<file path="config.mk">
export PLATFORM = asap7
export DESIGN_NAME = dmem_bus_adapter
export DESIGN_NICKNAME = d
export VERILOG_FILES = /design/src/rtl/dmem_bus_adapter.sv
export SDC_FILE = /design/constraint.sdc
export NUM_CORES = 1
export LEC_CHECK = 0
export BUFFER_PORTS_ARGS = -buffer_cell BUFx2_ASAP7_75t_R
export CAP_MARGIN = 20
export CORE_ASPECT_RATIO = 0.7
export CORE_UTILIZATION = 50
export CORNER = WC
export CTS_CLUSTER_DIAMETER = 25
export DETAILED_ROUTE_END_ITERATION = 12
export GPL_TIMING_DRIVEN = 1
export PLACE_DENSITY = 0.79
export SYNTH_ARGS = -nofsm -noshare
export SYNTH_HDL_FRONTEND = slang
export SYNTH_SLANG_ARGS = --single-unit
</file>
<file path="constraint.sdc">
# times in ps, capacitances in fF
create_clock -name clk_i -period 1092 [get_ports clk_i]
set_input_delay 54.6 -clock clk_i [delete_from_list [all_inputs] [get_ports clk_i]]
set_output_delay 54.6 -clock clk_i [all_outputs]
set_load 5 [all_outputs]
</file>
<file path="src/rtl/dmem_bus_adapter.sv">
// -----------------------------------------------------------------------------
// dmem_bus_adapter
//
// Bridges a core's single-cycle data-memory request onto a valid/ready word
// bus with a separate read-data return (rvalid). Byte and half accesses are
// turned into byte enables plus lane-replicated store data. Load data is
// shifted down and zero-extended before it reaches the core. Misaligned
// half/word accesses are rejected in the request cycle and never reach the bus.
//
// Optional feature (compile-time macro DMEM_BUS_TIMEOUT_EN):
//   When the macro is defined, a transaction that spends TIMEOUT_CYCLES cycles
//   in REQ+WAIT_RD is abandoned. The FSM goes to DONE with zero load data and
//   core_err_o pulses. Without the macro, waits are unbounded and core_err_o
//   is tied low.
//
// Ports
//   clk_i, reset_ni     clock, asynchronous active-low reset
//   core_req_i          access requested this cycle
//   core_we_i           1 = store, 0 = load
//   core_addr_i[31:0]   byte address
//   core_size_i[1:0]    0 = byte, 1 = half, 2/3 = word
//   core_wdata_i[31:0]  store data, LSB-justified
//   core_rdata_o[31:0]  load data, LSB-justified, zero-extended, held
//   core_stall_o        hold the core pipeline
//   core_misaligned_o   misaligned access pulse (request cycle)
//   core_err_o          bus timeout pulse (DONE cycle of an aborted access)
//   bus_valid_o/ready_i request handshake
//   bus_we_o            write
//   bus_addr_o[31:0]    word address (bits [1:0] = 0)
//   bus_be_o[3:0]       byte enables
//   bus_wdata_o[31:0]   lane-replicated store data
//   bus_rdata_i[31:0]   read data, valid with bus_rvalid_i
// -----------------------------------------------------------------------------
module dmem_bus_adapter #(
    parameter int unsigned TIMEOUT_CYCLES = 255
) (
    input  logic        clk_i,
    input  logic        reset_ni,
    input  logic        core_req_i,
    input  logic        core_we_i,
    input  logic [31:0] core_addr_i,
    input  logic [1:0]  core_size_i,
    input  logic [31:0] core_wdata_i,
    output logic [31:0] core_rdata_o,
    output logic        core_stall_o,
    output logic        core_misaligned_o,
    output logic        core_err_o,
    output logic        bus_valid_o,
    input  logic        bus_ready_i,
    output logic        bus_we_o,
    output logic [31:0] bus_addr_o,
    output logic [3:0]  bus_be_o,
    output logic [31:0] bus_wdata_o,
    input  logic [31:0] bus_rdata_i,
    input  logic        bus_rvalid_i
);

    typedef enum logic [1:0] {
        IDLE    = 2'd0,
        REQ     = 2'd1,
        WAIT_RD = 2'd2,
        DONE    = 2'd3
    } state_t;

    state_t     state;
    state_t     state_next;

    logic [1:0] size_q;      // access size of the transaction in flight
    logic [1:0] off_q;       // byte offset within the word
    logic       misaligned;  // current core request breaks natural alignment
    logic       accept;      // IDLE takes the core request this cycle
    logic       timeout;     // wait budget exhausted this cycle
    logic       abort;       // leaving for DONE because of timeout

    // A zero budget would abandon every transaction in its first cycle.
    if (TIMEOUT_CYCLES == 0) begin : g_bad_timeout
        $error("TIMEOUT_CYCLES must be nonzero");
    end

    function automatic logic is_misaligned(input logic [1:0] size, input logic [1:0] off);
        case (size)
            2'd0:    is_misaligned = 1'b0;
            2'd1:    is_misaligned = off[0];
            default: is_misaligned = (off != 2'd0);
        endcase
    endfunction

    function automatic logic [3:0] lane_be(input logic [1:0] size, input logic [1:0] off);
        case (size)
            2'd0:    lane_be = 4'b0001 << off;
            2'd1:    lane_be = 4'b0011 << off;
            default: lane_be = 4'b1111;
        endcase
    endfunction

    function automatic logic [31:0] lane_wdata(input logic [1:0] size, input logic [31:0] data);
        case (size)
            2'd0:    lane_wdata = {4{data[7:0]}};
            2'd1:    lane_wdata = {2{data[15:0]}};
            default: lane_wdata = data;
        endcase
    endfunction

    function automatic logic [31:0] lane_rdata(input logic [1:0] size, input logic [1:0] off,
                                               input logic [31:0] data);
        logic [31:0] shifted;
        shifted = data >> {off, 3'b000};
        case (size)
            2'd0:    lane_rdata = {24'b0, shifted[7:0]};
            2'd1:    lane_rdata = {16'b0, shifted[15:0]};
            default: lane_rdata = shifted;
        endcase
    endfunction

    assign misaligned = is_misaligned(core_size_i, core_addr_i[1:0]);
    assign accept     = (state == IDLE) && core_req_i && !misaligned;

    // The request-cycle terms depend on core_req_i, which may be active while
    // reset is held; gating with reset_ni keeps the outputs low during reset.
    assign core_stall_o      = reset_ni && (accept || (state == REQ) || (state == WAIT_RD));
    assign core_misaligned_o = reset_ni && (state == IDLE) && core_req_i && misaligned;
    assign bus_valid_o       = (state == REQ);

`ifdef DMEM_BUS_TIMEOUT_EN
    localparam int unsigned CNT_W = (TIMEOUT_CYCLES > 1) ? $clog2(TIMEOUT_CYCLES) : 1;

    logic [CNT_W-1:0] wait_cnt;
    logic             err_q;

    // wait_cnt counts completed cycles in REQ/WAIT_RD, so the cycle that sees
    // TIMEOUT_CYCLES-1 is the last one allowed.
    assign timeout = ((state == REQ) || (state == WAIT_RD)) &&
                     (wait_cnt == CNT_W'(TIMEOUT_CYCLES - 1));

    always_ff @(posedge clk_i or negedge reset_ni) begin
        if (!reset_ni) begin
            wait_cnt <= '0;
            err_q    <= 1'b0;
        end else begin
            if (accept) begin
                wait_cnt <= '0;
            end else if ((state == REQ) || (state == WAIT_RD)) begin
                wait_cnt <= wait_cnt + 1'b1;
            end
            // abort is a single-cycle event, so err_q is high only in DONE.
            err_q <= abort;
        end
    end

    assign core_err_o = err_q;
`else
    assign timeout    = 1'b0;
    assign core_err_o = 1'b0;
`endif

    always_comb begin
        state_next = state;
        abort      = 1'b0;
        case (state)
            IDLE: begin
                if (accept) begin
                    state_next = REQ;
                end
            end
            REQ: begin
                // A completed store is reported as success even on the last
                // budget cycle; an accepted load still needs its data in time.
                if (bus_ready_i && bus_we_o) begin
                    state_next = DONE;
                end else if (timeout) begin
                    state_next = DONE;
                    abort      = 1'b1;
                end else if (bus_ready_i) begin
                    state_next = WAIT_RD;
                end
            end
            WAIT_RD: begin
                if (bus_rvalid_i) begin
                    state_next = DONE;
                end else if (timeout) begin
                    state_next = DONE;
                    abort      = 1'b1;
                end
            end
            DONE: begin
                state_next = IDLE;
            end
            default: begin
                state_next = IDLE;
            end
        endcase
    end

    always_ff @(posedge clk_i or negedge reset_ni) begin
        if (!reset_ni) begin
            state        <= IDLE;
            bus_we_o     <= 1'b0;
            bus_addr_o   <= '0;
            bus_be_o     <= '0;
            bus_wdata_o  <= '0;
            size_q       <= '0;
            off_q        <= '0;
            core_rdata_o <= '0;
        end else begin
            state <= state_next;

            // Bus fields are registered at accept so they stay stable through REQ.
            if (accept) begin
                bus_we_o    <= core_we_i;
                bus_addr_o  <= {core_addr_i[31:2], 2'b00};
                bus_be_o    <= lane_be(core_size_i, core_addr_i[1:0]);
                bus_wdata_o <= lane_wdata(core_size_i, core_wdata_i);
                size_q      <= core_size_i;
                off_q       <= core_addr_i[1:0];
            end

            if ((state == WAIT_RD) && bus_rvalid_i) begin
                core_rdata_o <= lane_rdata(size_q, off_q, bus_rdata_i);
            end else if (abort) begin
                core_rdata_o <= '0;
            end
        end
    end

endmodule

</file>
; ---- After elaboration in Yosys (flattened, before gate mapping)
; Index checks and enable logic that the tools add are counted.
; Widths: inputs -> output; s select.
[totals]
word_cells = 45
inputBits = 104
output_inout_bits = 105
reg_bits = 105
[op_classes]
muxes = 10
eq_ne = 8
n_shift = 3
reduce_logical = 16
[op_table]
columns = op, count
row1 = $pmux 32 s2, 2
row2 = $mux 32, 1
row3 = $shr 32x5->32, 1
row4 = $logic_and 1x1->1, 8
row5 = $mux 2, 4
row6 = $pmux 2 s4, 1
row7 = $pmux 4 s2, 1
row8 = $eq 2x1->1 const B, 3
row9 = $logic_not 2->1, 3
row10 = $eq 2x2->1 const B, 2
row11 = $ne 2x2->1 const B, 2
row12 = $shl 1x2->4 const A, 1
row13 = $shl 2x2->4 const A, 1
row14 = $ne 3x1->1 const B, 1
row15 = $reduce_and 3->1, 1
row16 = $logic_or 1x1->1, 2
row17 = $pmux 1 s2, 1
row18 = $reduce_bool 2->1, 1
row19 = $logic_not 1->1, 1

; ---- Logic depth before layout (Yosys ltp)
; Gate-level depths: netlist of run 1.
[logic_depth]
ltp_word = 7
depth_mapped = 7
depth_no_buf = 4

; ---- Least setup slack after synthesis of run 1
; OpenSTA, ideal clock, no wires.
[synth_timing]
kind = flip-flop to flip-flop
startpoint = register state[0]
endpoint = register bus_wdata_o[19]
setup_slack_ps = 718.2
setup_time_ps = 37.1
path_buffers = 1
period_less_slack_ps = 373.8
t_arrival_ps = 336.7
stages_incl_launch_ff = 6
required_time_ps = 1054.9
cell_sequence = DFFASRHQNx1 -> NAND3x1 -> AOI21x1 -> BUFx2 -> OA211x2 -> AOI21x1
[synth_via]
elab_chain_len = 3
[synth_rtl]
columns = element, line
row1 = start: declaration, 65  ; state_t state;
row2 = start signal: assignment, 205  ; state <= state_next;
row3 = $logic_not 2->1, 116  ; assign accept = (state == IDLE) && core_req_i && !misaligned;
row4 = $logic_and 1x1->1 (2 in a row), 116
row5 = end signal: assignment, 212  ; bus_wdata_o <= lane_wdata(core_size_i, core_wdata_i);
row6 = end: declaration, 53  ; output logic [31:0] bus_wdata_o,
; No other way between the ends.
; A chain may end at the register's enable or synchronous reset.

; ---- Final worst setup path of run 1
[layout_timing]
startpoint = input port core_size_i[1]
endpoint = output port core_stall_o
[layout_via]
elab_chain_len = 7
elab_cells_between_ends = 8
classes_between = eq/ne: 1 / mux: 1 / reduce/logical: 6
[layout_rtl]
columns = element, line
row1 = start: declaration, 42  ; input logic [1:0] core_size_i,
row2 = $eq 2x1->1 / $logic_not 2->1 (equally long branches), 81  ; case (size)
row3 = $pmux 1 s2 (*), 81
row4 = $logic_not 1->1 (*), 116
row5 = $logic_and 1x1->1 (*), 116
row6 = $logic_or 1x1->1 (*) (2 in a row), 120  ; assign core_stall_o = reset_ni && (accept || (state == REQ) || (state == WAIT_RD));
row7 = $logic_and 1x1->1 (*), 120
row8 = end: declaration, 45  ; output logic core_stall_o,
; Every way passes the cells marked *; elsewhere a longest branch is shown, timed or not.

==> results of run 1 <==
==> metrics by stage <==
stage	instances	utilization	hold WS [ps]	power (mW)
final	975	0.668	5.04	0.472
after CTS	954	0.659	0.248	0.473
after global routing	975	0.668	-0.187	0.489
after floorplan	677	-	26.4	0.359
after global placement	926	0.642	83.5	0.422
after detailed placement	926	0.642	83.5	0.425
==> area by class of cell <==
type / count / area share
Timing Repair Buffer: 245 / 0.174
Clock buffer: 12 / 0.0135
Tie cell: 108 / 0.0457
Multi-Input combinational cell: 302 / 0.305
Inverter: 124 / 0.0525
Sequential cell: 105 / 0.385
Clock inverter: 3 / 0.00268
Tap cell: 76 / 0.0214
==> state kept, by name (all words and copies together), names as in the netlist <==
signal,cells
state,2
core_rdata_o,32
bus_addr_o,30
bus_wdata_o,32
bus_be_o,4
off_q,2
size_q,2
bus_we_o,1
==> final timing paths <==
kind                                               from                           end  slack [ps]
worst max-delay path                     core_size_i[1]                  core_stall_o         494
max in group asynchronous                      reset_ni  core_rdata_o[19]$_DFFE_PN0P_         860
worst min register to register  bus_be_o[0]$_DFFE_PN0P_       bus_be_o[0]$_DFFE_PN0P_          82
min in group asynchronous                      reset_ni    bus_addr_o[27]$_DFFE_PN0P_          21
worst min-delay path                    core_addr_i[22]    bus_addr_o[22]$_DFFE_PN0P_           5
worst max register to register     state[0]$_DFFE_PN0P_    bus_wdata_o[5]$_DFFE_PN0P_         550
==> tightest hold or removal path, stage by stage <==
cell	delay, ps
BUFx2	23
AND2x2	28
AO21x1	26
==> metal layers <==
metal,vias to the layer above,GRT usage,part of all wire
M7,-,0,0
M1,2366,-,-
M2,3340,0.252,0.36
M5,0,0.0456,0.065
M3,579,0.180,0.43
M6,0,0,0
M4,124,0.0523,0.14
==> report_power, final <==
part / internal, mW / switching (mW) / leakage, nW
Combinational: 0.0971 / 0.157 / 697
Clock: 0.0196 / 0.0286 / 28.9
Sequential: 0.147 / 0.0218 / 247
==> kinds of logic (layout without fill, tap and decap cells) <==
logic type,Yosys count,after routing
buf+inv,162,384
xor+xnor,1,1
fa+ha+maj,1,1
compound gates,186,186
simple gates,114,114
flops,105,105
other cells,2,108
==> layout by cell type (no fill, tap or decap), types with 2 or more instances in the layout <==
cell / netlist / layout
AND2x2: 60 / 60
AND3x1: 2 / 2
AND4x1: 2 / 2
AO21x1: 52 / 51
AO21x2: 11 / 12
AO22x1: 24 / 24
AOI211x1: 8 / 8
AOI21x1: 36 / 36
BUFx10: 0 / 2
BUFx2: 27 / 243
BUFx4: 0 / 10
DFFASRHQNx1: 105 / 105
INVx1: 124 / 124
INVx5: 0 / 2
NAND2x1: 40 / 40
NOR2x1: 3 / 3
OA211x2: 32 / 32
OA21x2: 9 / 9
OAI22x1: 10 / 10
OR2x2: 3 / 3
OR3x1: 3 / 3
TIEHIx1: 1 / 105
TIELOx1: 1 / 3
==> run_results.csv, run 1 <==
group,metric,value,unit
synthesis,synthXorXnorAreaFrac,0.00201,
global_routing,grt_pass1_wl,3000,um
global_routing,gr-total-overflow,0,
critical_path,cp_slowest_cell,"OR2x2",
sta,fin_ws,494,ps
sta,max_freq,1670,MHz
clocking,cts_max_level,3,
sta,hold_violations,0,
synthesis,synth_comb_area_leader,"compound AO/OA/AOI/OAI gates",
global_routing,grt_max_degree,63,
floorplan,die_x,17.1,um
route,viasPerCell,6.57,
place,place_congestion,0.570,
synthesis,syn_inst,571,
clocking,clk_pin_slew,45,ps
floorplan,initial_core_util,0.517,
synthesis,synth-seq-cells,105,
critical_path,path_max_fanout,38,
min_path,hp-class,"input pin to flop",
critical_path,cp-start-kind,"input pin",
final_layout,syn_to_final_growth,29.3,%
final_layout,seq_area,39.8,um2
sta,rsz0062_at_grt,"false",
floorplan,chipHeight,12.6,um
route,ant_nets,0,
min_path,holdPathStages,3,
critical_path,path_class,"input pin to output port",
clocking,cts_buffer_depth,2,
synthesis,syn_area_per_cell,0.140,um2
floorplan,ioPinCount,209,
place,hpwl,1460,um
clocking,cts_tree,"built",
outcome,status,"finished clean",
synthesis,syn-cell-area,79.9,um2
final_layout,fin_nets,999,
clocking,numCtsBuffers,9,
critical_path,crit_path_end_kind,"output port",
critical_path,max_stage_delay,131,ps
route,drc,0,
synthesis,ys_async_sr_fraction,1.00,
place,postPlaceCellArea,99.2,um2
synthesis,yosysSeqAreaShare,0.498,
sta,fin_crit,598,ps
critical_path,arrival,543,ps
final_layout,n_fill_cell,829,
clocking,cts_resized,0,
clocking,cts.sinks,105,
critical_path,critPathBufInv,3,
sta,fin_skew,6.40,ps
final_layout,multiInputGateArea,31.5,um2
synthesis,synthDistinctLibCells,29,
sta,tns,0,ps
clocking,clock_latency,97,ps
global_routing,grt_usage,0.106,
critical_path,r2r_cells,4,
route,drt-initial-drc-count,212,
synthesis,yosysTopAreaCell,"DFFASRHQNx1",
synthesis,yosys.area_share.simple,0.126,
synthesis,netlist_top_cells_count,"INVx1, DFFASRHQNx1, AND2x2, AO21x1, NAND2x1",
route,wl_per_cell,1.93,um
critical_path,cp.depth,6,
critical_path,cpMostUsedCell,"BUFx2",
route,routed_wirelength,1890,um
global_routing,grt_pass1_vias,5915,
sta,final-setup-viol-count,0,
sta,finalCritPeriodShare,0.547,
power,ir_worst_vdd,1.63,mV
critical_path,crit_required,1037,ps
route,wl_m3,810,um
synthesis,yosys_most_used_dff,"DFFASRHQNx1",
floorplan,die-area,215,um2
critical_path,critPathTopFamily,"buffers and inverters",
sta,tightestPinTransition,238,ps
final_layout,stdcell_area,103,um2
route,m4_length,264,um
final_layout,antenna_cells,0,
synthesis,synth-adder-area-share,0.00164,
flow_run,maxCapViolCount,0,
place,portBuffers,205,
floorplan,core,155,um2
sta,slew_headroom,0.256,
floorplan,rows,38,
route,drtPass1Iterations,4,
synthesis,synth_compound_area_frac,0.265,
route,via_count,6409,
clocking,cts_setup_buffers,0,
synthesis,yosys_warnings,1,
route,wl_m2,687,um
power,p_leak,972,nW
clocking,root_buffer,"BUFx4",
power,powerDensity,4570,mW/mm2
sta,drv_slew,0,
critical_path,crit_chain,"BUFx2, OR2x2, AOI21x1, BUFx2, OA31x2, BUFx2",
synthesis,yosys-top-cells-area,"DFFASRHQNx1, INVx1, AND2x2, AO21x1, AOI21x1",
clocking,cts_hold_buf,13,
final_layout,drive_gt1_frac,0.423,
synthesis,synth_top_area_frac,0.498,
place,post-place-ws,421,ps
synthesis,synth.most_common_cell,"INVx1",
No activity file was read; power rests on OpenSTA's default activity.
==> run 2, diff against run 1 <==
==> constraint.sdc (replaced) <==
# times in ps, capacitances in fF
create_clock -name clk_i -period 600 [get_ports clk_i]
set_input_delay 30 -clock clk_i [delete_from_list [all_inputs] [get_ports clk_i]]
set_output_delay 30 -clock clk_i [all_outputs]
set_load 5 [all_outputs]
==> run_results.csv, run 2 (synthesis gave the netlist of run 1 again) <==
group,metric,value,unit
outcome,status,"finished clean",
route,wl_per_cell,1.98,um
sta,tns,0,ps
sta,fin_ws,44.1,ps
route,highest_layer,"M5",
global_routing,grt_max_degree,54,
sta,max_freq,1800,MHz
sta,final-setup-viol-count,0,
final_layout,syn_to_final_growth,37.9,%
sta,hold_ws,5.60,ps
route,m4_length,277,um
final_layout,final_core_util,0.713,
route,drtPass1Iterations,3,
global_routing,grt_pass1_wl,3310,um
final_layout,layout_common_cells,"BUFx2, INVx1, DFFASRHQNx1, TIEHIx1, AND2x2",
power,ir_worst_vdd,3.30,mV
power,p_total,0.873,mW
power,clockPowerShare,0.098,
floorplan,die_x,17.1,um
place,hpwl,1470,um
critical_path,arrival,526,ps
sta,rsz0062_at_grt,"false",
final_layout,stdcell_area,110,um2
place,placed_cells,931,
clocking,root_buffer,"BUFx4",
floorplan,chipHeight,12.6,um
min_path,holdPathStages,4,
sta,tightestPinTransition,240,ps
critical_path,max_stage_delay,117,ps
place,portBuffers,205,
critical_path,crit_path_end_kind,"output port",
final_layout,fin_nets,1092,
final_layout,antenna_cells,0,
route,via_count,6952,
clocking,numCtsBuffers,9,
sta,finalCritPeriodShare,0.926,
power,switchingPower,0.388,mW
critical_path,path_class,"flop to output port",
final_layout,stdcell_count,1069,
floorplan,rows,38,
critical_path,cpMostUsedCell,"BUFx2",
min_path,hp-class,"input pin to flop",
global_routing,grt_usage,0.118,
power,power.share.switching,0.445,
route,drc,0,
clocking,clock_latency,98,ps
critical_path,cp-start-kind,"flop",
sta,drv_slew,0,
power,p_leak,1070,nW
critical_path,path_max_fanout,35,
place,post-place-ws,160,ps
floorplan,initial_core_util,0.517,
sta,slew_headroom,0.251,
power,intPower,0.484,mW
route,wl_m3,970,um
place,postPlaceCellArea,99.5,um2
sta,fin_skew,6.98,ps
critical_path,r2r_cells,6,
clocking,cts_max_level,3,
final_layout,n_fill_cell,739,
clocking,cts.sinks,105,
route,viasPerCell,6.50,
global_routing,gr-total-overflow,0,
power,p_comb_frac,0.552,
clocking,clk_pin_slew,47,ps
place,place_congestion,0.583,
clocking,cts_setup_buffers,0,
global_routing,grt_pass1_vias,6578,
power,powerDensity,7920,mW/mm2
critical_path,crit_required,570,ps
final_layout,top_regs,"bus_wdata_o: 32 flops, core_rdata_o: 32 flops, bus_addr_o: 30 flops",
critical_path,cp_slowest_cell,"DFFASRHQNx1",
floorplan,core,155,um2
sta,fin_crit,556,ps
sta,hold_violations,0,
critical_path,crit_chain,"NAND3x1, AOI21x1, BUFx2, OA31x2, BUFx2",
route,routed_wirelength,2120,um
flow_run,maxCapViolCount,0,
route,wl_m2,731,um
route,ant_nets,0,
floorplan,die-area,215,um2
route,drt-initial-drc-count,128,
power,seqPwrFrac,0.350,
clocking,cts_tree,"built",
final_layout,mostFrequentLayoutCell,"BUFx2",
clocking,cts_buffer_depth,2,
floorplan,ioPinCount,209,
final_layout,drive_gt1_frac,0.477,
[run 2: cell count changes in the layout (fill, tap and decap cells not counted), sizes merged]
| cell | change |
|---|---|
| INV | +2 |
| BUF | +92 |
[run 2: per-layer routing]
metal  track usage  vias to the layer above
M6               0                        0
M4          0.0503                      145
M7               0                        -
M3           0.216                      588
M2           0.265                     3666
M1               -                     2553
M5          0.0526                        0
[run 2: worst paths after layout]
| check | start | end | slack (ps) |
|---|---|---|---|
| min in group asynchronous | reset_ni | bus_be_o[1]$_DFFE_PN0P_ | 21 |
| max | state[0]$_DFFE_PN0P_ | core_stall_o | 44 |
| min | core_addr_i[22] | bus_addr_o[22]$_DFFE_PN0P_ | 6 |
| min reg2reg | bus_wdata_o[27]$_DFFE_PN0P_ | bus_wdata_o[27]$_DFFE_PN0P_ | 82 |
| max reg2reg | state[0]$_DFFE_PN0P_ | bus_wdata_o[22]$_DFFE_PN0P_ | 127 |
| max in group asynchronous | reset_ni | bus_wdata_o[13]$_DFFE_PN0P_ | 484 |
[run 2: area by class of cell]
| class | count | area, um2 | area share |
|---|---|---|---|
| tie | 108 | 4.72 | 0.0429 |
| tap | 76 | 2.22 | 0.0201 |
| sequential | 105 | 39.8 | 0.361 |
| timing repair buffer | 338 | 24.8 | 0.225 |
| multi-input combinational | 302 | 31.5 | 0.286 |
| inverter | 124 | 5.42 | 0.0492 |
| clock buffer | 11 | 1.17 | 0.0106 |
| clock inverter | 5 | 0.481 | 0.00437 |
[run 2: worst max-delay path, delay by kind of cell, from the launching register on]
family / cells / cell delay (ps)
and+or+nand+nor: 1 / 46
DFF: 1 / 117
buffers and inverters: 2 / 149
AOI/OAI and AO/OA: 2 / 112
[run 2: repair_timing]
item,4_1_cts,5_1_grt
endpoints found under the setup margin,0,0
hold buffers,106,16
hold endpoints to repair,149,16
[run 2: power by group through the flow]
stage	clock network, mW	registers, mW	logic (mW)
final	0.0859	0.305	0.482
after global routing	0.0917	0.309	0.502
after detailed placement	0	0.310	0.464
after CTS	0.0867	0.305	0.478
after floorplan	0	0.305	0.349
after global placement	0	0.309	0.460
==> run 3, diff against run 2 <==
==> constraint.sdc (replaced) <==
# times in ps, capacitances in fF
create_clock -name clk_i -period 630 [get_ports clk_i]
set_input_delay 31.5 -clock clk_i [delete_from_list [all_inputs] [get_ports clk_i]]
set_output_delay 31.5 -clock clk_i [all_outputs]
set_load 5 [all_outputs]
==> run_results.csv, run 3 (synthesis gave the netlist of run 1 again) <==
group,metric,value,unit
sta,hold_violations,4,
route,m4_length,267,um
floorplan,die_x,17.1,um
floorplan,chipHeight,12.6,um
route,wl_m3,946,um
clocking,numCtsBuffers,9,
power,ir_worst_vdd,2.54,mV
flow_run,maxCapViolCount,0,
global_routing,gr-total-overflow,0,
sta,max_freq,1990,MHz
clocking,clk_pin_slew,48,ps
clocking,cts_hold_buf,99,
floorplan,ioPinCount,209,
route,ant_nets,0,
route,routed_wirelength,2070,um
route,via_count,6811,
clocking,cts_resized,0,
place,post-place-ws,163,ps
clocking,root_buffer,"BUFx4",
global_routing,grt_max_degree,73,
critical_path,cpMostUsedCell,"AOI21x1",
critical_path,path_max_fanout,64,
global_routing,grt_pass1_vias,6547,
route,viasPerCell,6.50,
sta,slew_headroom,0.191,
floorplan,die-area,215,um2
place,place_congestion,0.575,
final_layout,stdcell_count,1048,
clocking,cts_setup_buffers,0,
sta,finalCritPeriodShare,0.798,
final_layout,antenna_cells,0,
place,hpwl,1470,um
sta,drv_slew,0,
floorplan,rows,38,
place,postPlaceCellArea,99.4,um2
outcome,violations,"hold timing",
power,p_leak,1040,nW
critical_path,crit_required,696,ps
clocking,cts_buffer_depth,2,
clocking,cts_tree,"built",
place,portBuffers,205,
sta,fin_skew,7.17,ps
route,drtPass1Iterations,4,
critical_path,path_class,"flop to flop",
critical_path,crit_chain,"NAND3x1, AOI21x1, BUFx5, OA211x2, BUFx2, AOI21x1",
place,placed_cells,928,
outcome,status,"complete, but fails checks",
sta,fin_crit,503,ps
final_layout,syn_to_final_growth,36.1,%
final_layout,n_fill_cell,798,
final_layout,final_core_util,0.704,
critical_path,max_stage_delay,121,ps
route,drc,0,
sta,fin_ws,127,ps
global_routing,grt_pass1_wl,3270,um
clocking,cts.sinks,105,
final_layout,top_regs,"bus_wdata_o: 32 flops, core_rdata_o: 32 flops, bus_addr_o: 30 flops",
route,wl_per_cell,1.97,um
final_layout,layout_common_cells,"BUFx2, INVx1, DFFASRHQNx1, TIEHIx1, AND2x2",
critical_path,arrival,569,ps
floorplan,initial_core_util,0.517,
power,powerDensity,7560,mW/mm2
sta,tns,0,ps
critical_path,rrSetupSlack,127,ps
final_layout,fin_nets,1072,
sta,hold_ws,-5.10,ps
clocking,clock_latency,99,ps
final_layout,drive_gt1_frac,0.466,
sta,final-setup-viol-count,0,
route,drt-initial-drc-count,158,
clocking,cts_max_level,3,
min_path,hp-class,"input pin to asynchronous set/reset pin",
critical_path,cp-start-kind,"flop",
critical_path,cp_slowest_cell,"DFFASRHQNx1",
critical_path,crit_path_end_kind,"flop",
sta,tightestPinTransition,259,ps
sta,rsz0062_at_grt,"false",
power,p_total,0.823,mW
final_layout,stdcell_area,109,um2
route,wl_m2,716,um
global_routing,grt_usage,0.116,
final_layout,mostFrequentLayoutCell,"BUFx2",
floorplan,core,155,um2
## run 3: cell types whose count changed in the layout (fill, tap and decap cells not counted)
cell,change
BUFx2,-19
BUFx3,-2
BUFx5,+1
BUFx6f,+1
BUFx8,-2
CKINVDCx5p33,+1
INVx5,-1
## run 3: final timing paths
check	start	end	cells past startpoint
max	state[0]$_DFFE_PN0P_	bus_wdata_o[16]$_DFFE_PN0P_	6
min	reset_ni	bus_addr_o[29]$_DFFE_PN0P_	2
max reg2reg	state[0]$_DFFE_PN0P_	bus_wdata_o[16]$_DFFE_PN0P_	6
min reg2reg	core_rdata_o[20]$_DFFE_PN0P_	core_rdata_o[20]$_DFFE_PN0P_	1
max in group asynchronous	reset_ni	bus_wdata_o[12]$_DFFE_PN0P_	3
min in group clk_i	core_addr_i[23]	bus_addr_o[23]$_DFFE_PN0P_	4
## run 3: cell type report
type / instances / area (um2) / area share
sequential: 105 / 39.8 / 0.366
clock inverter: 5 / 0.700 / 0.00644
multi-input combinational: 302 / 31.5 / 0.290
tie: 108 / 4.72 / 0.0434
timing repair buffer: 318 / 23.4 / 0.215
tap: 76 / 2.22 / 0.0204
clock buffer: 10 / 0.991 / 0.00912
inverter: 124 / 5.42 / 0.0499
## run 3: power by group
group	switching [mW]	internal, mW
registers	0.0384	0.255
logic	0.277	0.174
clock network	0.0523	0.0255
total	0.368	0.454
## run 3: worst max-delay path, delay by kind of cell, from the launching register on
family / cells / cell delay, ps
compound gates: 3 / 154
flops: 1 / 121
buf+inv: 2 / 114
simple gates: 1 / 67
## run 3: layer usage
metal  GRT usage  share of wire  vias to the layer above
M3         0.216           0.46                      602
M2         0.265           0.35                     3560
M7             0              0                        -
M4        0.0457           0.13                      137
M1             -              -                     2512
M5        0.0490          0.067                        0
M6             0              0                        0
